===== config.mk =====
export PLATFORM = ihp-sg13g2
export DESIGN_NAME = y86_seq_ctrl
export DESIGN_NICKNAME = d
export VERILOG_FILES = /design/src/rtl/y86_seq_ctrl.sv
export SDC_FILE = /design/constraint.sdc
export NUM_CORES = 1
export LEC_CHECK = 0
export ABC_AREA = 1
export BUFFER_PORTS_ARGS = -buffer_cell sg13g2_buf_1
export CAP_MARGIN = 15
export CORE_MARGIN = 35
export CORE_UTILIZATION = 45
export CTS_BUF_LIST = sg13g2_buf_16
export DETAILED_ROUTE_END_ITERATION = 6
export PLACE_DENSITY = 0.67
export REMOVE_ABC_BUFFERS = 1
export SYNTH_ARGS = -nofsm -noshare
export SYNTH_HDL_FRONTEND = slang
export SYNTH_SLANG_ARGS = --single-unit

===== constraint.sdc =====
create_clock -name clk -period 3.1 [get_ports clk]
set_input_delay 0.62 -clock clk [delete_from_list [all_inputs] [get_ports clk]]
set_output_delay 0.62 -clock clk [all_outputs]
set_load 0.01 [all_outputs]

===== src/rtl/y86_seq_ctrl.sv =====
// Sequential Y86 control FSM. It steps one instruction through the stages
// FETCH..PCUPD and parks in STOP on halt, fault or memory timeout.
module y86_seq_ctrl #(
  parameter int unsigned MAX_WAIT = 16
) (
  input  logic        clk,
  input  logic        rst_n,
  input  logic        start,
  input  logic        imem_ack,
  input  logic        dmem_ack,
  input  logic [3:0]  icode,
  input  logic [2:0]  stat_in,
  output logic        imem_req,
  output logic        dmem_req,
  output logic        dec_en,
  output logic        exe_en,
  output logic        wb_en,
  output logic        pc_we,
  output logic        cc_we,
  output logic [2:0]  state,
  output logic [2:0]  stat_out,
  output logic        busy,
  output logic [31:0] instr_cnt
);

  typedef enum logic [2:0] {
    S_IDLE      = 3'd0,
    S_FETCH     = 3'd1,
    S_DECODE    = 3'd2,
    S_EXECUTE   = 3'd3,
    S_MEMORY    = 3'd4,
    S_WRITEBACK = 3'd5,
    S_PCUPD     = 3'd6,
    S_STOP      = 3'd7
  } state_e;

  localparam logic [2:0] STAT_AOK = 3'd1;
  localparam logic [2:0] STAT_HLT = 3'd2;
  localparam logic [2:0] STAT_ADR = 3'd3;
  localparam logic [2:0] STAT_INS = 3'd4;
  localparam logic [7:0] WAIT_LAST = 8'(MAX_WAIT - 1);

  state_e      state_q, state_d;
  logic [3:0]  icode_q, icode_d;
  logic [2:0]  stat_q, stat_d;
  logic [7:0]  wait_q, wait_d;
  logic [31:0] cnt_q, cnt_d;
  logic        imem_req_q, imem_req_d;
  logic        dmem_req_q, dmem_req_d;
  logic        dec_en_q, dec_en_d;
  logic        exe_en_q, exe_en_d;
  logic        wb_en_q, wb_en_d;
  logic        pc_we_q, pc_we_d;
  logic        cc_we_q, cc_we_d;
  logic        busy_q, busy_d;

  // Instructions that touch data memory: rmmovq, mrmovq, call, ret, pushq, popq.
  function automatic logic needs_mem(input logic [3:0] code);
    case (code)
      4'h4, 4'h5, 4'h8, 4'h9, 4'hA, 4'hB: needs_mem = 1'b1;
      default:                           needs_mem = 1'b0;
    endcase
  endfunction

  always_comb begin
    state_d = state_q;
    icode_d = icode_q;
    stat_d  = stat_q;
    wait_d  = wait_q;
    cnt_d   = cnt_q;

    case (state_q)
      S_IDLE: begin
        if (start) begin
          state_d = S_FETCH;
          wait_d  = 8'd0;
        end
      end
      S_FETCH: begin
        if (imem_ack) begin
          icode_d = icode;
          if (stat_in != STAT_AOK) begin
            state_d = S_STOP;
            stat_d  = stat_in;
          end else if (icode > 4'hB) begin
            state_d = S_STOP;
            stat_d  = STAT_INS;
          end else if (icode == 4'h0) begin
            state_d = S_STOP;
            stat_d  = STAT_HLT;
          end else begin
            state_d = S_DECODE;
          end
        end else if (wait_q == WAIT_LAST) begin
          state_d = S_STOP;
          stat_d  = STAT_ADR;
        end else begin
          wait_d = wait_q + 8'd1;
        end
      end
      S_DECODE: state_d = S_EXECUTE;
      S_EXECUTE: begin
        if (needs_mem(icode_q)) begin
          state_d = S_MEMORY;
          wait_d  = 8'd0;
        end else begin
          state_d = S_WRITEBACK;
        end
      end
      S_MEMORY: begin
        if (dmem_ack) begin
          if (stat_in == STAT_ADR) begin
            state_d = S_STOP;
            stat_d  = STAT_ADR;
          end else begin
            state_d = S_WRITEBACK;
          end
        end else if (wait_q == WAIT_LAST) begin
          state_d = S_STOP;
          stat_d  = STAT_ADR;
        end else begin
          wait_d = wait_q + 8'd1;
        end
      end
      S_WRITEBACK: state_d = S_PCUPD;
      S_PCUPD: begin
        state_d = S_FETCH;
        wait_d  = 8'd0;
        if (cnt_q != 32'hFFFF_FFFF) cnt_d = cnt_q + 32'd1;
      end
      S_STOP:  state_d = S_STOP;
      default: state_d = S_IDLE;
    endcase

    // Outputs are registered decodes of the next state, so they line up with state_q.
    imem_req_d = (state_d == S_FETCH);
    dmem_req_d = (state_d == S_MEMORY);
    dec_en_d   = (state_d == S_DECODE);
    exe_en_d   = (state_d == S_EXECUTE);
    wb_en_d    = (state_d == S_WRITEBACK);
    pc_we_d    = (state_d == S_PCUPD);
    cc_we_d    = (state_d == S_EXECUTE) && (icode_d == 4'h6);
    busy_d     = (state_d != S_IDLE) && (state_d != S_STOP);
  end

  always_ff @(posedge clk) begin
    if (!rst_n) begin
      state_q    <= S_IDLE;
      icode_q    <= 4'h0;
      stat_q     <= STAT_AOK;
      wait_q     <= 8'd0;
      cnt_q      <= 32'd0;
      imem_req_q <= 1'b0;
      dmem_req_q <= 1'b0;
      dec_en_q   <= 1'b0;
      exe_en_q   <= 1'b0;
      wb_en_q    <= 1'b0;
      pc_we_q    <= 1'b0;
      cc_we_q    <= 1'b0;
      busy_q     <= 1'b0;
    end else begin
      state_q    <= state_d;
      icode_q    <= icode_d;
      stat_q     <= stat_d;
      wait_q     <= wait_d;
      cnt_q      <= cnt_d;
      imem_req_q <= imem_req_d;
      dmem_req_q <= dmem_req_d;
      dec_en_q   <= dec_en_d;
      exe_en_q   <= exe_en_d;
      wb_en_q    <= wb_en_d;
      pc_we_q    <= pc_we_d;
      cc_we_q    <= cc_we_d;
      busy_q     <= busy_d;
    end
  end

  assign state     = state_q;
  assign stat_out  = stat_q;
  assign instr_cnt = cnt_q;
  assign imem_req  = imem_req_q;
  assign dmem_req  = dmem_req_q;
  assign dec_en    = dec_en_q;
  assign exe_en    = exe_en_q;
  assign wb_en     = wb_en_q;
  assign pc_we     = pc_we_q;
  assign cc_we     = cc_we_q;
  assign busy      = busy_q;

endmodule


==> metrics.md, run 1 <==
| Metric | Value |
|---|---|
| Status | complete, but fails checks |
| Failing checks | fanout limit |
| Metal2 WL | around 6800 µm |
| CTS sink cnt | 58 |
| DRC errors left | 0 |
| Clock slew at reported path FFs | 0.02 ns |
| Post-placement worst setup slack | about 0.22 ns |
| CTS tree | built |
| DP Area | 6790 µm² |
| Share of the synthesized area in the top cell type | between 40% and 50% |
| Routed WL | about 12000 µm |
| Gr usage total | 4.90% |
| Area growth syn-to-layout | 27.5% |
| Clock network power share | between 40% and 50% |
| Vias per Instance | 5.14 |
| Startpoint Class | flip-flop |
| Cells after Synth | ~430 |
| Reg2Reg Setup Slack | approximately 0.3 ns |
| Max-fanout violation count | 1 |
| Starting Density | about 47% |
| First-pass GRT wire length | ~19000 µm |
| Min-Delay Path Depth | 2 |
| Synth area leader | dfrbpq_1 |
| CTS Hold Bufs | 0 |
| Switching power | approximately 470 µW |
| Highest Clock Rate | between 300 and 400 MHz |
| Internal power | between 1.5 and 2 mW |
| Die area | about 34000 µm² |
| Clock buffer depth | 2 |
| Setup Skew | ~0.0088 ns |
| Final setup viols | 0 |
| Synth Cell Area | just under 6000 µm² |
| Final net count | slightly below 600 |
| Relative slew slack | a little over four fifths |
| Clock latency on the worst-skew pair | between 0.2 and 0.25 ns |
| Wire length on Metal3 | between 4000 and 5000 µm |
| Dpl cells | between 500 and 600 |
| Crit. End Element | flip-flop |
| Hold path startpoint | wait_q[3]$_SDFFE_PN0P_ |
| Fin cells | approximately 570 |
| Hpwl dp | roughly 9700 µm |
| Most common cell in the netlist | nand2_1 |
| Avg Cell Area, Syn | roughly 14 µm² |
| Die H | roughly 190 µm |
| GPL Wtd Cong | about 0.5 |
| Min-delay worst type | flip-flop to flip-flop |
| PnR worst setup slack | just over 0.3 ns |
| Die width | 185 µm |
| Fin crit period | around 2.8 ns |
| Detailed router's first-iteration violation count | roughly 120 |
| Worst-Margin Slew | between 0.4 and 0.5 ns |
| Initial antenna violation count | 0 |
| Buffers on Ports | 57 |
| Reg2reg end | instr_cnt[3]$_SDFFE_PN0P_ |
| Critical path type | flip-flop to flip-flop |
| Critical Path Fanout Max | 8 |
| Grt total ovfl | 0 |
| Metal4 WL | approximately 180 µm |
| Share of layout cells above drive strength 1 | under 10% |
| Via count | around 3000 |
| # diodes | 0 |
| DR WL/cell | ~21 µm |
| Final Cell Area | roughly 7600 µm² |
| Count of pins over their slew limit | 0 |
| Synth warn | 1 |
| Library cells used by synthesis | 28 |
| Largest net degree at the start of global routing | 17 |
| Unrepaired setup endpoints after global routing | false |
| Max-Cap Viols | 0 |
| Sequential share of power | 45.7% |
| Synth top cells by count | 70 x nand2_1, 61 x nor2_1, 58 x dfrbpq_1, 58 x inv_1, 39 x a21oi_1 |
| Antenna-violating nets left | 0 |
| Final Cycle Share | 90.1% |
| Comb power frac | 9.9% |
| Worst Reg-to-Reg Cells | 15 |
| Critical Path AT | 2.89 ns |
| WHS Endpoint | wait_q[3]$_SDFFE_PN0P_ |
| Ys flop type | dfrbpq_1 |
| H-tree depth | 4 |
| Power Density | approximately 320 nW/µm² |
| CTS root buf | buf_16 |
| Sw frac | 19.3% |
| Yosys reg bits | 58 |
| # IOs | 58 |
| Drt pass-1 iters | 4 |
| Well Taps | 0 |
| Synth area leaders | dfrbpq_1 48%, nand2_1 8.5%, nor2_1 7.4%, a21oi_1 5.9%, inv_1 5.3% |
| Setup_tns | 0 ns |
| R2r startpoint | instr_cnt[0]$_SDFFE_PN0P_ |
| Worst vdd rail ir drop | roughly 4.3 mV |
| # rows | 29 |
| Fin. Hold Viols | 0 |
| WP data required | 3.20 ns |
| WHS | 0.283 ns |
| Sequential area share after synthesis | 47.6% |
| Pleak | 346 nW |
| Cts bufs inserted | 17 |
| Core area | about 13000 µm² |
| Number of global-route vias before repair | just under 3000 |
==> metrics by stage <==
stage	power (mW)	util (%)
global placement	1.35	54.0
detailed placement	1.36	54.0
global route	2.51	60.5
CTS	2.44	60.4
floorplan	1.28	-
finish	2.42	60.5
==> worst max-delay path by stage <==
stage,start,end,slack (ns),cells past startpoint
floorplan,instr_cnt[0]$_SDFFE_PN0P_,instr_cnt[0]$_SDFFE_PN0P_,0.19,14
global placement,instr_cnt[0]$_SDFFE_PN0P_,instr_cnt[3]$_SDFFE_PN0P_,0.35,14
detailed placement,instr_cnt[0]$_SDFFE_PN0P_,instr_cnt[3]$_SDFFE_PN0P_,0.22,14
CTS,instr_cnt[0]$_SDFFE_PN0P_,instr_cnt[3]$_SDFFE_PN0P_,0.22,14
global route,instr_cnt[0]$_SDFFE_PN0P_,instr_cnt[12]$_SDFFE_PN0P_,0.02,16
finish,instr_cnt[0]$_SDFFE_PN0P_,instr_cnt[3]$_SDFFE_PN0P_,0.31,15
==> layer usage <==
metal   share of wire [%]  track usage (%)
Metal2                 57             12.7
Metal3                 42             7.37
Metal4                1.5           0.0514
Metal5                  0                0
==> worst max-delay path, cell delays in order, from the launching register on <==
cell and delay, ns:
dfrbpq_1 0.21, nand2_2 0.09, nor3_2 0.11, nand4_1 0.24
nor3_2 0.17, nand4_1 0.24, nor3_2 0.15, nand4_1 0.22
nor3_2 0.19, nand4_1 0.15, buf_2 0.11, nor3_2 0.11
nand4_1 0.37, buf_1 0.18, a21oi_1 0.08, nor2_1 0.04
==> area by class of cell <==
| class | instances | area (µm²) |
|---|---|---|
| clock inverter | 6 | 32.7 |
| sequential | 58 | 2840 |
| clock buffer | 17 | 771 |
| timing repair buffer | 79 | 575 |
| inverter | 58 | 316 |
| multi-input combinational | 297 | 2650 |
| tie | 58 | 421 |
| fill | 693 | 4970 |
==> sequential cells by signal, summed over array words and instances, names as in the netlist, 3 cells and up <==
name and cells:
icode_q 4, instr_cnt 32, stat_out 3, state 3, wait_q 8
==> cell families after synthesis <==
logic type | share of synthesized area [%]
other cells | 0.122
simple gates | 31.6
compound gates | 9.42
buf+inv | 7.84
flops | 47.6
xor+xnor | 3.41
==> cell usage in the layout (no fill, tap or decap), types with 13 or more instances in the layout <==
master	netlist	final
a21oi_1	39	39
buf_16	0	17
nand3_1	27	27
buf_1	8	78
nor3_1	14	14
o21ai_1	15	15
nand2_1	70	70
nor2b_1	14	14
tiehi	1	58
inv_1	58	64
dfrbpq_1	58	58
xnor2_1	13	13
nor2_1	61	61
==> power groups by stage <==
| stage | logic (mW) | clock network [mW] | registers (mW) |
|---|---|---|---|
| 3_3_place_gp | 0.237 | 0 | 1.11 |
| 2_1_floorplan | 0.159 | 0 | 1.12 |
| 3_5_place_dp | 0.240 | 0 | 1.11 |
| 4_1_cts | 0.242 | 1.09 | 1.11 |
| 5_1_grt | 0.274 | 1.12 | 1.11 |
| 6_report | 0.239 | 1.08 | 1.11 |
==> what timing repair did <==
action	CTS	global route
endpoints found under the setup margin	0	20
setup buffers	0	2
endpoints found under the hold margin	0	0
resized for setup	0	0
(Power assumes the default switching activity.)
==> inputs of run 2 (changes only) <==
- PLACE_DENSITY: 0.67 -> 0.69
- RECOVER_POWER: unset -> 50
- clock period: 3.1 -> 2.5 ns (I/O delays scaled with it)
==> metrics.md, run 2 (synthesis gave the netlist of run 1 again) <==
| Metric | Value |
|---|---|
| Status | complete, but fails checks |
| Failing checks | fanout limit |
| Cts bufs inserted | 17 (unchanged) |
| Core area | 12600 µm² (unchanged) |
| Highest Clock Rate | 423 MHz (+18%) |
| Detailed router's first-iteration violation count | 136 (+14%) |
| Metal4 WL | 210 µm (+15%) |
| WP data required | 2.58 ns (-0.62 ns) |
| Clock buffer depth | 2 (unchanged) |
| CTS root buf | buf_16 |
| DRC errors left | 0 (unchanged) |
| Via count | 3120 (+5.9%) |
| Min-Delay Path Depth | 2 (unchanged) |
| Fin. Hold Viols | 0 (unchanged) |
| Seq. cell area | 2840 µm² (unchanged) |
| First-pass GRT wire length | 19100 µm (+1.0%) |
| Largest register FFs | 32 (unchanged) |
| Final net count | 604 (+4.0%) |
| Drt pass-1 iters | 4 (unchanged) |
| CTS tree | built |
| Crit. End Element | flip-flop |
| PnR worst setup slack | 0.137 ns (-0.169 ns) |
| Number of global-route vias before repair | 3014 (+2.5%) |
| Count of pins over their slew limit | 0 (unchanged) |
| Metal2 WL | 6800 µm (about the same) |
| Reg2Reg Setup Slack | 0.14 ns (-0.17 ns) |
| CP most frequent cell | nor3_2 |
| Die area | 34300 µm² (unchanged) |
| Grt total ovfl | 0 (unchanged) |
| Well Taps | 0 (unchanged) |
| Fin crit period | 2.36 ns (-0.431 ns) |
| Critical Path Max Stage Delay | 0.21 ns (-0.16 ns) |
| Max-fanout violation count | 1 (unchanged) |
| Gr usage total | 4.89% (-0.0057 points) |
| Final setup viols | 0 (unchanged) |
| Relative slew slack | 77.5% (-6.4 points) |
| Die H | 185 µm (unchanged) |
| Internal power | 2.43 mW (+24%) |
| Buffers on Ports | 57 (unchanged) |
| Post-layout util | 62.0% (+1.5 points) |
| # diodes | 0 (unchanged) |
| Largest net degree at the start of global routing | 17 (unchanged) |
| Sequential share of power | 45.6% (about the same) |
| # IOs | 58 (unchanged) |
| Unrepaired setup endpoints after global routing | true |
| Critical Path Fanout Max | 8 (unchanged) |
| Clock latency on the worst-skew pair | 0.21 ns (about the same) |
| Comb power frac | 9.9% (about the same) |
| Vias per Instance | 5.23 (+1.9%) |
| Critical path type | flip-flop to flip-flop |
| CP max-delay cell | dfrbpq_1 |
| Antenna-violating nets left | 0 (unchanged) |
| Routed WL | 12400 µm (+3.6%) |
| Switching power | 582 µW (+25%) |
| Area growth syn-to-layout | 30.6% |
| Setup Skew | 0.00379 ns (-0.00505 ns) |
| Die width | 185 µm (unchanged) |
| GPL Wtd Cong | 0.528 (+3.1%) |
| Wire length on Metal3 | 5360 µm (+8.1%) |
| Power Density | 386 nW/µm² (+21%) |
| # fillers | 685 (-1.2%) |
| Clock network power share | 44.5% (about the same) |
| Post-placement worst setup slack | -0.0622 ns (-0.286 ns) |
| CTS sink cnt | 58 (unchanged) |
| Pleak | 337 nW (-2.5%) |
| Worst Reg-to-Reg Cells | 17 (+2) |
| Max-Cap Viols | 0 (unchanged) |
| Startpoint Class | flip-flop |
| Min-delay worst type | flip-flop to flip-flop |
| DR WL/cell | 20.8 µm (-0.36%) |
| Worst vdd rail ir drop | 7.12 mV (+65%) |
| Cells along the critical path | nand2_2 > nor3_2 > nand4_1 > nor3_2 > nand4_1 > nor3_2 > nand4_1 > nor3_2 > nand4_1 > buf_2 > nor3_2 > nand3_1 > buf_2 > nand2_2 > buf_2 > nand2_1 > a21oi_1 |
| Sw frac | 19.3% (+0.079 points) |
| # rows | 29 (unchanged) |
| H-tree depth | 4 (unchanged) |
| Share of layout cells above drive strength 1 | 5.54% (+1.0 points) |
| Worst-Margin Slew | 0.564 ns (+0.161 ns) |
| Hpwl dp | 9610 µm (-0.57%) |
| Multi-input logic area | 2660 µm² (+0.27%) |
| Most common cell after layout, fill and taps aside | buf_1 |
| Initial antenna violation count | 0 (unchanged) |
| Commonest cells after routing, fill and taps aside | 95 x buf_1, 70 x nand2_1, 64 x inv_1 |
| Starting Density | 47.5% (unchanged) |
| Clock slew at reported path FFs | 0.02 ns (about the same) |
| Critical Path AT | 2.44 ns (-0.45 ns) |
| Final Cycle Share | 94.5% (+4.4 points) |
[run 2: path summary, 6_finish.rpt]
kind,from,endpoint
min reg2reg,wait_q[3]$_SDFFE_PN0P_,wait_q[3]$_SDFFE_PN0P_
min,wait_q[3]$_SDFFE_PN0P_,wait_q[3]$_SDFFE_PN0P_
max reg2reg,instr_cnt[0]$_SDFFE_PN0P_,instr_cnt[12]$_SDFFE_PN0P_
max,instr_cnt[0]$_SDFFE_PN0P_,instr_cnt[12]$_SDFFE_PN0P_
[run 2: what timing repair did]
action / in CTS / in global routing
pin swaps: 3 / 9
endpoints found under the setup margin: 21 / 32
hold buffers: 0 / 0
setup buffers: 4 / 15
gates resized for setup: 0 / 7
[run 2: area by class of cell]
cell class                 count  area share (%)
timing repair buffer         102            9.66
multi-input combinational    297            34.1
sequential                    58            36.5
clock buffer                  17            9.90
inverter                      58            4.05
clock inverter                 6           0.419
tie                           58            5.40
[run 2: per-layer routing]
layer / track usage (%) / part of all wire [%] / vias to the layer above
Metal1: - / - / 1703
Metal2: 12.1 / 55 / 1359
Metal3: 7.87 / 43 / 58
Metal4: 0.0129 / 1.7 / 0
Metal5: 0 / 0 / -
[run 2: metrics by stage]
stage | TNS [ns] | cell area [µm²] | power (mW) | hold slack [ns] | std cells
after floorplan | -8.31 | 6230 | 1.58 | 0.262 | 471
after global placement | 0 | 6830 | 1.67 | 0.274 | 554
after detailed placement | -0.504 | 6830 | 1.68 | 0.276 | 554
after CTS | 0 | 7670 | 3.03 | 0.285 | 581
after global routing | -0.286 | 7790 | 3.12 | 0.291 | 596
final | 0 | 7790 | 3.01 | 0.283 | 596
[run 2: power groups by stage]
stage	sequential (mW)	combinational (mW)	clock, mW
global route	1.38	0.340	1.40
detailed placement	1.38	0.297	0
global placement	1.38	0.293	0
CTS	1.37	0.299	1.36
finish	1.37	0.297	1.34
floorplan	1.39	0.197	0
[run 2: worst max-delay path, delay by kind of cell, from the launching register on]
kind / cells / cell delay (ns)
AOI/OAI and AO/OA: 1 / 0.07
buffers and inverters: 3 / 0.38
DFF: 1 / 0.21
and+or+nand+nor: 13 / 1.56
==> inputs of run 3 (changes only) <==
- CORE_UTILIZATION: 45 -> 52
- PLACE_DENSITY: 0.69 -> 0.79
==> metrics.md, run 3 (synthesis gave the netlist of run 1 again) <==
| Metric | Value |
|---|---|
| Reg2reg end | instr_cnt[9]$_SDFFE_PN0P_ |
| Most common cell after layout, fill and taps aside | buf_1 |
| Worst Reg-to-Reg Cells | 17 (unchanged) |
| Setup_tns | 0 ns (unchanged) |
| Reg2Reg Setup Slack | 0.03 ns (-0.10 ns) |
| Crit. End Element | flip-flop |
| Metal2 WL | 7310 µm (+7.5%) |
| Relative slew slack | 80.6% (+3.1 points) |
| # IOs | 58 (unchanged) |
| Final net count | 602 (-0.33%) |
| Fin crit period | 2.47 ns (+0.104 ns) |
| WP data required | 2.59 ns (about the same) |
| Number of global-route vias before repair | 3030 (+0.53%) |
| Clock slew at reported path FFs | 0.02 ns (about the same) |
| H-tree depth | 4 (unchanged) |
| CTS sink cnt | 58 (unchanged) |
| Antenna-violating nets left | 0 (unchanged) |
| Cts bufs inserted | 17 (unchanged) |
| Initial antenna violation count | 0 (unchanged) |
| Critical Path Max Stage Delay | 0.20 ns (about the same) |
| Area growth syn-to-layout | 33.5% |
| Count of pins over their slew limit | 0 (unchanged) |
| Status | complete, but fails checks |
| Cells along the critical path | nand2_2 > nor3_2 > nand4_1 > nor3_2 > nand4_1 > nor3_2 > nand4_1 > nor3_2 > nand4_1 > buf_2 > nor3_2 > nand3_1 > buf_4 > buf_1 > nand3_1 > nand2_1 > nor2_1 |
| Min-Delay Path Depth | 2 (unchanged) |
| Die width | 177 µm (-4.3%) |
| Pleak | 231 nW (-31%) |
| GPL Wtd Cong | 0.526 (-0.32%) |
| Final Cycle Share | 98.7% (+4.2 points) |
| Critical Path AT | 2.55 ns (+0.11 ns) |
| Share of layout cells above drive strength 1 | 10.9% (+5.4 points) |
| Die area | 31400 µm² (-8.5%) |
| R2r startpoint | instr_cnt[0]$_SDFFE_PN0P_ |
| # rows | 27 (-6.9%) |
| Grt total ovfl | 0 (unchanged) |
| Largest register FFs | 32 (unchanged) |
| # fillers | 513 (-25%) |
| Power Density | 380 nW/µm² (-1.7%) |
| CTS Hold Bufs | 0 (unchanged) |
| Critical path type | flip-flop to flip-flop |
| DP Area | 6840 µm² (+0.13%) |
| Hold path startpoint | wait_q[6]$_SDFFE_PN0P_ |
| Gr usage total | 5.35% (+0.45 points) |
| DR WL/cell | 21.6 µm (+4.1%) |
| Total power | 3.03 mW (+0.49%) |
| Core area | 10900 µm² (-13%) |
| Hpwl dp | 9610 µm (about the same) |
| Setup Skew | 0.00429 ns (+0.000502 ns) |
| Max-fanout violation count | 1 (unchanged) |
| Highest Clock Rate | 405 MHz (-4.2%) |
| Commonest cells after routing, fill and taps aside | 88 x buf_1, 64 x inv_1, 58 x tiehi |
| Starting Density | 54.6% (+7.2 points) |
| Clock buffer depth | 2 (unchanged) |
| Wire length on Metal3 | 5230 µm (-2.5%) |
| First-pass GRT wire length | 19200 µm (+0.57%) |
| Clock latency on the worst-skew pair | 0.21 ns (about the same) |
| Critical Path Fanout Max | 8 (unchanged) |
| Fin. Hold Viols | 0 (unchanged) |
| Routed WL | 12800 µm (+3.8%) |
| Buffers on Ports | 57 (unchanged) |
| Via count | 3164 (+1.4%) |
| CTS tree | built |
| Die H | 177 µm (-4.3%) |
| CP max-delay cell | nand4_1 |
| Seq. cell area | 2840 µm² (+0.13%) |
| Min-delay worst type | flip-flop to flip-flop |
| Worst vdd rail ir drop | 4.73 mV (-33%) |
| Largest net degree at the start of global routing | 17 (unchanged) |
| Well Taps | 0 (unchanged) |
| Max-Cap Viols | 0 (unchanged) |
| Drt pass-1 iters | 4 (unchanged) |
| CP most frequent cell | nor3_2 |
| Final Cell Area | 7970 µm² (+2.2%) |
| Crit path depth | 17 (unchanged) |
| # diodes | 0 (unchanged) |
| Worst path bufs/invs | 3 (unchanged) |
| Worst-Margin Slew | 0.486 ns (-0.0782 ns) |
| Final setup viols | 0 (unchanged) |
| Unrepaired setup endpoints after global routing | true |
| WHS Endpoint | wait_q[6]$_SDFFE_PN0P_ |
| Startpoint Class | flip-flop |
| DRC errors left | 0 (unchanged) |
| Cell family with most CP delay | simple AND/OR/NAND/NOR gates |
| Failing checks | fanout limit |
| Detailed router's first-iteration violation count | 140 (+2.9%) |
| CTS root buf | buf_16 |
| Metal4 WL | 297 µm (+41%) |
| Multi-input logic area | 2760 µm² (+3.8%) |
| Vias per Instance | 5.33 (+1.8%) |
run 3: changes by cell type in the layout (fill, tap and decap cells not counted), moves of 7 or more:
cell	before	now
nand2_1	70	57
nand2_2	2	15
buf_1	95	88
nor2_2	0	7
nor2_1	61	54
run 3: worst max path at each step:
stage / endpoint / slack (ns) / startpoint
CTS: instr_cnt[3]$_SDFFE_PN0P_ / 0.04 / instr_cnt[0]$_SDFFE_PN0P_
finish: instr_cnt[9]$_SDFFE_PN0P_ / 0.03 / instr_cnt[0]$_SDFFE_PN0P_
floorplan: instr_cnt[0]$_SDFFE_PN0P_ / -0.41 / instr_cnt[0]$_SDFFE_PN0P_
detailed placement: instr_cnt[7]$_SDFFE_PN0P_ / 0.005 / instr_cnt[0]$_SDFFE_PN0P_
global route: instr_cnt[27]$_SDFFE_PN0P_ / -0.15 / instr_cnt[0]$_SDFFE_PN0P_
global placement: instr_cnt[4]$_SDFFE_PN0P_ / 0.21 / instr_cnt[0]$_SDFFE_PN0P_
run 3: routing by layer:
| layer | GRT usage [%] | vias to the layer above | share of wire [%] |
|---|---|---|---|
| Metal1 | - | 1703 | - |
| Metal3 | 7.90 | 65 | 41 |
| Metal4 | 0.0422 | 2 | 2.3 |
| Metal5 | 0 | - | 0.031 |
| Metal2 | 14.1 | 1394 | 57 |
run 3: tightest hold or removal path, cell delays in order, from the launching register on:
cell	delay [ns]
dfrbpq_1	0.18
a21oi_1	0.05
nor2_1	0.03
run 3: through the flow:
stage	util [%]	worst slack, ns	std cells	hold slack [ns]
2_1_floorplan	-	-0.412	471	0.262
3_3_place_gp	62.6	0.209	553	0.274
3_5_place_dp	62.6	0.00516	553	0.279
4_1_cts	70.1	0.0424	578	0.286
5_1_grt	72.9	-0.145	594	0.303
6_report	72.9	0.0328	594	0.285
run 3: timing repair:
| item | CTS | global route |
|---|---|---|
| setup buffers | 2 | 25 |
| hold endpoints to repair | 0 | 0 |
| resized for setup | 0 | 45 |
| setup endpoints to repair | 1 | 32 |
| pin swaps | 1 | 17 |
run 3: layout make-up:
type | count | area share, %
sequential | 58 | 35.7
multi-input combinational | 297 | 34.6
timing repair buffer | 100 | 10.3
clock buffer | 17 | 9.68
tie | 58 | 5.28
inverter | 58 | 3.96
clock inverter | 6 | 0.410
run 3: power breakdown:
| part | internal, mW | switching, mW | total (mW) |
|---|---|---|---|
| registers | 1.35 | 0.0282 | 1.37 |
| logic | 0.0994 | 0.205 | 0.305 |
| clock network | 0.985 | 0.361 | 1.35 |
